$ cat src/rtl/core_stage_seq.sv
// One-hot stage sequencer for the multi-cycle core: IDLE / RUN / TIMEOUT with per-stage busy hold.
// Define STAGE_SEQ_PERF_EN to build the cycle/retire performance counters; otherwise both read 0.
module core_stage_seq #(
    parameter int N_STAGES = 5,
    parameter int MAX_WAIT = 15,
    parameter int CNT_W    = 32
) (
    input  logic                i_clk,
    input  logic                i_reset,
    input  logic                i_run,
    input  logic                i_step,
    input  logic [N_STAGES-1:0] i_stage_busy,
    output logic [N_STAGES-1:0] o_stage_en,
    output logic                o_instr_start,
    output logic                o_retire,
    output logic                o_idle,
    output logic                o_timeout,
    output logic [CNT_W-1:0]    o_cycle_cnt,
    output logic [CNT_W-1:0]    o_retire_cnt
);
    localparam int WCW = (MAX_WAIT < 1) ? 1 : $clog2(MAX_WAIT + 1);
    localparam logic [WCW-1:0] MAXW = WCW'(MAX_WAIT);
    localparam logic [N_STAGES-1:0] FIRST = N_STAGES'(1);

    typedef enum logic [1:0] {S_IDLE, S_RUN, S_TOUT} state_t;

    state_t              r_state, w_state_n;
    logic [N_STAGES-1:0] r_stage_en, w_en_n;
    logic [WCW-1:0]      r_wcnt, w_wcnt_n;
    logic                r_instr_start;
    logic                w_busy, w_last;

    // The one-hot enable doubles as the stage index, so busy selection is a simple mask.
    assign w_busy = |(i_stage_busy & r_stage_en);
    assign w_last = r_stage_en[N_STAGES-1];

    always_comb begin
        w_state_n = r_state;
        w_en_n    = r_stage_en;
        w_wcnt_n  = r_wcnt;
        case (r_state)
            S_IDLE: begin
                if (i_run || i_step) begin
                    w_state_n = S_RUN;
                    w_en_n    = FIRST;
                    w_wcnt_n  = '0;
                end
            end
            S_RUN: begin
                if (!w_busy) begin
                    w_wcnt_n = '0;
                    if (w_last) begin
                        if (i_run) begin
                            w_en_n = FIRST;
                        end else begin
                            w_state_n = S_IDLE;
                            w_en_n    = '0;
                        end
                    end else begin
                        w_en_n = r_stage_en << 1;
                    end
                end else if (r_wcnt == MAXW) begin
                    w_state_n = S_TOUT;
                    w_en_n    = '0;
                end else begin
                    w_wcnt_n = r_wcnt + 1'b1;
                end
            end
            S_TOUT: begin
                w_en_n = '0;
            end
            default: begin
                w_state_n = S_IDLE;
                w_en_n    = '0;
                w_wcnt_n  = '0;
            end
        endcase
    end

    always_ff @(posedge i_clk) begin
        if (i_reset) begin
            r_state       <= S_IDLE;
            r_stage_en    <= '0;
            r_wcnt        <= '0;
            r_instr_start <= 1'b0;
        end else begin
            r_state       <= w_state_n;
            r_stage_en    <= w_en_n;
            r_wcnt        <= w_wcnt_n;
            // A held stage 0 always has a nonzero wait count, so this marks only the first cycle.
            r_instr_start <= (w_state_n == S_RUN) && w_en_n[0] && (w_wcnt_n == '0);
        end
    end

    assign o_stage_en    = r_stage_en;
    assign o_instr_start = r_instr_start;
    assign o_idle        = (r_state == S_IDLE);
    assign o_timeout     = (r_state == S_TOUT);
    assign o_retire      = w_last && !i_stage_busy[N_STAGES-1];

`ifdef STAGE_SEQ_PERF_EN
    logic [CNT_W-1:0] r_cycle_cnt, r_retire_cnt;

    always_ff @(posedge i_clk) begin
        if (i_reset) begin
            r_cycle_cnt  <= '0;
            r_retire_cnt <= '0;
        end else begin
            if (r_state == S_RUN) r_cycle_cnt  <= r_cycle_cnt + 1'b1;
            if (o_retire)         r_retire_cnt <= r_retire_cnt + 1'b1;
        end
    end

    assign o_cycle_cnt  = r_cycle_cnt;
    assign o_retire_cnt = r_retire_cnt;
`else
    assign o_cycle_cnt  = '0;
    assign o_retire_cnt = '0;
`endif

endmodule

$ cat config.mk
export PLATFORM = asap7
export DESIGN_NAME = core_stage_seq
export DESIGN_NICKNAME = d
export VERILOG_FILES = /design/src/rtl/core_stage_seq.sv
export SDC_FILE = /design/constraint.sdc
export NUM_CORES = 1
export LEC_CHECK = 0
export ABC_AREA = 1
export BUFFER_PORTS_ARGS = -buffer_cell BUFx2_ASAP7_75t_R
export CAP_MARGIN = 15
export CORE_MARGIN = 2
export CORE_UTILIZATION = 45
export CORNER = BC
export DETAILED_ROUTE_END_ITERATION = 8
export PLACE_DENSITY = 0.82
export SETUP_SLACK_MARGIN = 15.0
export SYNTH_ARGS = -nofsm -noshare
export SYNTH_HDL_FRONTEND = slang
export SYNTH_SLANG_ARGS = --single-unit
$ cat constraint.sdc
# times in ps, capacitances in fF
create_clock -name i_clk -period 220 [get_ports i_clk]
set_input_delay 22 -clock i_clk [delete_from_list [all_inputs] [get_ports i_clk]]
set_output_delay 22 -clock i_clk [all_outputs]
set_load 0.5 [all_outputs]
Yosys cells after proc, flatten, opt, wreduce, memory -nomap -nowiden --
Cells that the tools add are included.
Word-level totals: bits in registers 12, input port bits 9, output and inout bits 73
Cells by class: $add $sub $neg 1, equality and inequality tests 6, multiplexer cells 16, bitwise operators 1, reduce and logical (&&, ||, !) cells 9
Operator list (count):
- 5-bit 2-to-1 mux | 4
- 4-bit 2-to-1 mux | 3
- 4-bit case mux with 3 select lines | 1
- 2-bit 2-to-1 mux | 5
- 5-bit case mux with 2 select lines | 1
- 2-bit case mux with 3 select lines | 1
- 5-bit AND | 1
- 5-bit OR reduction | 1
- 4-bit by 1-bit adder with 4-bit output, second input constant | 1
- 2-bit by 1-bit equality test with 1-bit output, second input constant | 2
- 4-bit equality test, second input constant | 1
- 4-bit logical NOT | 1
- 1-bit logical AND | 3
- 3-bit inequality test, second input constant | 1
- 2-bit equality test, second input constant | 1
- 2-bit logical NOT | 1
- 2-bit by 1-bit inequality test with 1-bit output, second input constant | 1
- 2-bit AND reduction | 1
- 1-bit logical NOT | 1
- 1-bit logical OR | 1
- 1-bit 2-to-1 mux | 1

Logic depth before layout (Yosys ltp) --
Gate-level depths: netlist (run 1).
depth after elaboration 7, mapped depth 9, depth with buffers taken out 9

Worst setup path before layout (run 1) --
Ideal clock, no wire load.
path kind flip-flop to flip-flop, start reg r_wcnt[0], end reg r_stage_en[1] (netlist: o_stage_en[1]), setup time 14.6 ps, arrival time 151.3 ps, data required time 205.4 ps, slack 54.1 ps, cell stages (with the launch flop) 9, path buffers 0, cells stage by stage DFFHQNx1 -> NOR2x1 -> NAND2x1 -> NOR2x2 -> INVx1 -> NAND2x1 -> NAND2x1 -> NAND2x1 -> AOI21x1
Between the ends: word-level cells in the longest chain between the ends 3
Ends and longest elaborated chain:
- start: declaration | line 29 | logic [WCW-1:0] r_wcnt, w_wcnt_n;
- start signal: assignment | line 89 | r_wcnt <= w_wcnt_n;
- 4-bit equality test | line 62 | end else if (r_wcnt == MAXW) begin
- 3-bit inequality test (no line)
- 2-bit AND reduction (no line)
- end signal: assignment | line 88 | r_stage_en <= w_en_n;
- end: declaration | line 28 | logic [N_STAGES-1:0] r_stage_en, w_en_n;
Every way passes these cells. A chain may end at the register's enable or synchronous reset.

Final worst setup path (run 1) --
start reg r_wcnt[0], end reg r_stage_en[2] (netlist: o_stage_en[2])
Same word-level chain as after synthesis.

==> results.py, run 1 <==
metrics = {
    "timing": {
        "hold_violations": 0,
        "max_freq_ghz": 5.800,
        "rsz0062_at_grt": "false",
        "slew_headroom_pct": 86.21,
        "clock_skew_ps": 1.778,
        "tightestPinTransition_ps": 44.13,
        "period_share_pct": 78.37,
        "drv_slew": 0,
        "setup_viol": 0,
        "fin_crit_ps": 172.4,
        "fin_hold_ws_ps": 4.441,
        "fin_setup_tns_ps": 0,
    },
    "synthesis": {
        "synthTopCellsByCount": "65 x BUFx2, 20 x NAND2x1, 14 x INVx1, 14 x NOR2x1, 12 x DFFHQNx1",
        "synth_flop_cell": "DFFHQNx1",
        "synth_top_cell_by_area": "BUFx2",
        "syn_inst": 169,
        "yosysMostFrequentCell": "BUFx2",
        "yosysUniqueCellTypes": 22,
        "syn_area_sq_um": 16.61,
        "synth_top_cell_area_share_pct": 28.53,
        "syn_avg_cell_area_sq_um": 0.09827,
        "synthArstFlopShare_pct": 0,
        "synth.ff_latch_count": 12,
        "yosysSeqAreaShare_pct": 21.07,
        "yosysWarnings": 1,
        "yosys-top-cells-area": "BUFx2 29%, DFFHQNx1 21%, NAND2x1 11%",
    },
    "power": {
        "power.share.clock_pct": 24.1,
        "p_switching_uw": 60.62,
        "p_seq_share_pct": 49.2,
        "p_leak_uw": 0.008941,
        "sw_frac_of_total_pct": 33.32,
        "internal_power_uw": 121.3,
        "ir_drop_v": 0.002160,
        "power_density_nw_per_um2": 10510,
        "combPwrFrac_pct": 26.6,
    },
    "setup_path": {
        "crit_start": "r_wcnt[0]",
        "cp.arrival_ps": 193,
        "r2r_start": "r_wcnt[0]",
        "cp_data_required_time_ps": 240,
        "start_kind": "flip-flop",
        "critPathKind": "reg -> reg",
        "crit_path_end_kind": "flip-flop",
        "worst-path-max-fanout": 5,
    },
    "min_path": {
        "min-delay-path-class": "in -> reg",
        "holdCritStartpoint": "i_reset",
    },
    "grt": {
        "overflow": 0,
        "grt_pass1_wl_microns": 548,
        "grt.total_usage_pct": 4.313,
        "grt_max_degree": 7,
        "grt_pass1_vias": 1062,
    },
    "placement": {
        "place.gp.congestion": 0.4734,
        "port_buffers": 17,
        "hpwl_microns": 337.1,
        "dpl-instance-area_sq_um": 17.09,
    },
    "cells_and_area": {
        "antenna_cells": 0,
        "fin_area_sq_um": 17.31,
        "drive_gt1_share_pct": 21.93,
        "utilization_pct": 50.92,
        "area_growth_pct": 4.212,
        "nets": 198,
    },
    "clock_network": {
        "clkTransAtPathRegs_ps": 16,
        "cts_hold_buffers": 0,
        "cts_root_buf": "BUFx2",
        "ctsLongestPathBuffers": 2,
        "cts_tree": "built",
        "clk_latency_ps": 30,
        "cts_sinks": 12,
        "ctsResizeCount": 0,
        "postCtsSetupBuffers": 0,
        "h-tree-depth": 1,
        "cts_buffers": 3,
    },
    "run": {
        "cap_violations": 0,
    },
    "routing": {
        "final_antenna_net_count": 0,
        "drt_iter0_drc": 14,
        "drt_wl_total_microns": 357,
        "num_vias": 1031,
        "wl_per_cell_microns": 1.559,
        "m3WireLength_microns": 136,
        "routed-wl-m4_microns": 60,
        "top_layer": "M5",
        "drc": 0,
        "drt-m2-wl_microns": 123,
        "vias_per_cell": 4.502,
        "first_pass_iters": 3,
    },
    "die": {
        "ios": 82,
        "fp.coreArea_sq_um": 33.99,
        "dieArea_sq_um": 101.5,
        "initial_utilization_pct": 48.86,
        "placementRows": 21,
        "die_h_microns": 10.07,
        "die_x_microns": 10.07,
    },
    "status": {
        "status": "completed",
    },
}
[flip-flops by register name, indices dropped and copies added, names as in the netlist]
signal and flops:
o_instr_start 1, r_wcnt 4, o_stage_en 5, r_state 2
[final timing paths]
check                       end  slack, ps  depth (start not counted)
setup / recovery  o_stage_en[2]         48                          8
hold reg to reg   o_stage_en[3]         54                          3
setup reg to reg  o_stage_en[2]         48                          8
hold / removal    o_stage_en[2]          4                          2
[per-stage QoR]
| step | std cells | worst slack (ps) | total power (uW) |
|---|---|---|---|
| 2_1_floorplan | 232 | 54.09 | 153.2 |
| 6_report | 229 | 47.58 | 182.0 |
| 4_1_cts | 229 | 48.08 | 181.4 |
| 3_5_place_dp | 226 | 47.00 | 139.2 |
| 3_3_place_gp | 226 | 48.67 | 139.1 |
| 5_1_grt | 229 | 39.73 | 190.7 |
[metal layers]
layer	track usage (%)	up-vias
M1	-	419
M2	8.105	484
M3	7.171	89
M4	3.419	39
M5	2.855	0
M6	0	0
M7	0	-
[cell type report]
cell class	instances	area, sq um
clock buffer	3	0.2187
fill	244	16.68
inverter	20	1.064
multi-input combinational	71	7.261
sequential	12	3.499
tap	42	1.225
tie	64	2.799
timing repair buffer	17	1.239
[cell families (layout without fill, tap and decap cells)]
| group | count (synthesis) | after routing | share of synthesized area, % |
|---|---|---|---|
| xor+xnor | 1 | 1 | 0.9658 |
| other cells | 1 | 64 | 0.2634 |
| simple gates | 48 | 48 | 27.48 |
| buf+inv | 85 | 40 | 34.94 |
| compound gates | 22 | 22 | 15.28 |
| flops | 12 | 12 | 21.07 |
[worst max-delay path, stage by stage (launching register included)]
cell and delay [ps]:
DFFHQNx1 48, NOR2x1 18, NAND2x1 18, NOR2x2 15
INVx1 11, NAND2x1 10, NAND2x1 20, NAND2x1 11
AOI21x1 10
[power by group through the flow]
| stage | sequential (uW) | combinational (uW) | clock [uW] |
|---|---|---|---|
| after CTS | 89.6 | 46.8 | 44.9 |
| after floorplan | 92.1 | 61.0 | 0 |
| after detailed placement | 92.4 | 46.7 | 0 |
| after global routing | 89.7 | 53.0 | 48.0 |
| after global placement | 92.4 | 46.6 | 0 |
| final | 89.6 | 48.5 | 43.9 |
[layout by cell type, fill, tap and decap left out, drive strengths merged]
cell type / instances
NAND3: 1
OA21: 1
INV: 20
OAI21: 7
TIELO: 64
DFFHQN: 12
BUF: 20
AO21: 4
XOR2: 1
AOI211: 1
NOR2: 16
AND2: 7
AOI21: 8
OAI22: 1
AND3: 1
NAND2: 23
(Power assumes the default switching activity.)
==> run 2, diff against run 1 <==
Settings changed: CORE_UTILIZATION 45 to 40, PLACE_DENSITY 0.82 to 0.78.
Clock period 220 ps to 156 ps, I/O delays scaled along.
==> run 2 against run 1 <==
Against the previous run:
- critical path depth down 3
- combinational power is 92% higher
- global-route usage down 0.14 points
- utilization shrank 0.63 points
- total power rose by 65%
- die area increased by 7.5%
- largest cell class unchanged
==> results.py, run 2 (synthesis gave the netlist of run 1 again) <==
metrics = {
    "setup_path": {
        "cp_data_required_time_ps": 140,
        "rr_endpoint": "o_stage_en[1]",
        "cp.arrival_ps": 140,
        "reg2reg_depth": 9,
        "crit_start": "o_stage_en[0]",
        "crit_path_end_kind": "output pin",
        "critPathKind": "reg -> out",
        "worst-path-max-fanout": 3,
        "start_kind": "flip-flop",
        "r2r_start": "o_stage_en[0]",
        "ff2ff_setup_slack_ps": 0.7,
    },
    "cells_and_area": {
        "fillers": 256,
        "fin_area_sq_um": 19.90,
        "area_growth_pct": 19.84,
        "nets": 218,
        "final_cell_mix": "64 x TIELOx1, 18 x NAND2x1, 18 x BUFx2",
        "seq_area_sq_um": 3.514,
        "multiInputGateArea_sq_um": 7.523,
        "drive_gt1_share_pct": 32.69,
        "largest_register_ffs": 5,
        "final_common_cell": "TIELOx1",
        "antenna_cells": 0,
    },
    "placement": {
        "place.gp.congestion": 0.4786,
        "port_buffers": 17,
        "hpwl_microns": 349.9,
        "dpl-instance-area_sq_um": 18.91,
        "place_worst_setup_slack_ps": -6.204,
    },
    "routing": {
        "m3WireLength_microns": 160,
        "vias_per_cell": 4.311,
        "routed-wl-m4_microns": 49,
        "drt_iter0_drc": 2,
        "final_antenna_net_count": 0,
        "top_layer": "M5",
        "wl_per_cell_microns": 1.472,
        "num_vias": 1095,
        "drt-m2-wl_microns": 132,
        "drt_wl_total_microns": 374,
        "first_pass_iters": 2,
        "drc": 0,
    },
    "grt": {
        "grt_max_degree": 8,
        "grt_pass1_vias": 1136,
        "overflow": 0,
        "grt_pass1_wl_microns": 575,
        "grt.total_usage_pct": 4.177,
    },
    "timing": {
        "fin_crit_ps": 155.4,
        "tightestPinTransition_ps": 40.35,
        "slew_headroom_pct": 87.39,
        "drv_slew": 0,
        "setup_viol": 0,
        "period_share_pct": 99.64,
        "rsz0062_at_grt": "true",
        "max_freq_ghz": 6.434,
        "hold_violations": 0,
        "setup_ws_ps": 0.5677,
        "clock_skew_ps": 1.773,
    },
    "status": {
        "status": "completed",
    },
    "clock_network": {
        "h-tree-depth": 1,
        "cts_buffers": 3,
        "clkTransAtPathRegs_ps": 17,
        "clk_latency_ps": 30,
        "ctsLongestPathBuffers": 2,
        "cts_sinks": 12,
        "cts_root_buf": "BUFx2",
        "cts_tree": "built",
    },
    "power": {
        "p_leak_uw": 0.01174,
        "p_seq_share_pct": 41.8,
        "p_switching_uw": 95.01,
        "ir_drop_v": 0.004283,
        "power.total_uw": 300.3,
        "power_density_nw_per_um2": 15090,
        "internal_power_uw": 205.3,
        "sw_frac_of_total_pct": 31.63,
        "power.share.clock_pct": 27.1,
        "combPwrFrac_pct": 31.0,
    },
    "die": {
        "die_h_microns": 10.44,
        "fp.coreArea_sq_um": 39.57,
        "die_x_microns": 10.44,
        "dieArea_sq_um": 109.1,
        "placementRows": 23,
        "initial_utilization_pct": 41.97,
        "ios": 82,
    },
    "min_path": {
        "min-delay-path-class": "in -> reg",
        "hold-path-endpoint": "o_stage_en[1]",
        "hold_depth": 3,
        "holdCritStartpoint": "i_reset",
    },
    "run": {
        "cap_violations": 0,
    },
}
==> run 2: worst max-delay path: stages (launching register included) <==
cell,delay [ps]
DFFHQNx1,51
INVx4,9
BUFx3,14
BUFx6f,11
BUFx6f,11
BUFx3,11
==> run 2: power groups by stage <==
stage | logic [uW] | registers, uW | clock network, uW
2_1_floorplan | 88.5 | 130 | 0
3_3_place_gp | 80.3 | 130 | 0
3_5_place_dp | 80.7 | 130 | 0
4_1_cts | 85.3 | 126 | 82.7
5_1_grt | 100 | 126 | 87.0
6_report | 93.1 | 126 | 81.5
==> run 2: worst max-delay path by stage <==
stage	endpoint	slack, ps	cells after the start
2_1_floorplan	o_stage_en[1]	-2	8
3_3_place_gp	o_instr_start	-6	8
3_5_place_dp	o_instr_start	-6	8
4_1_cts	o_stage_en[1]	2	9
5_1_grt	o_stage_en[3]	-6	9
6_report	o_stage_en[0]	0.6	5
==> run 2: layer usage <==
layer / GRT usage (%) / vias up
M1: - / 459
M2: 7.562 / 504
M3: 7.651 / 92
M4: 2.661 / 40
M5: 2.812 / 0
M6: 0 / 0
M7: 0 / -
==> run 2: final cells by class <==
cell class / count / share of cell area (%)
Timing Repair Buffer: 37 / 16.63
Multi-Input combinational cell: 71 / 37.80
Tap cell: 46 / 6.740
Inverter: 20 / 5.421
Tie cell: 64 / 14.07
Clock buffer: 4 / 1.685
Sequential cell: 12 / 17.66
==> run 2: repair_timing <==
action                     CTS  global route
pin swaps                   11             2
setup endpoints to repair   13            15
hold buffers                 1             0
gates resized for setup      4             3
hold endpoints to repair     5             0
setup buffers                2             2
==> run 2: per-stage QoR <==
step                utilization [%]  hold WS (ps)  TNS [ps]  instances
finish                        50.29         8.147         0        254
global route                  50.29         8.137    -28.30        254
CTS                           49.52         8.131         0        252
detailed placement            47.79         31.33    -16.42        245
global placement              47.79         30.94    -13.02        245
floorplan                         -         29.13    -8.087        232
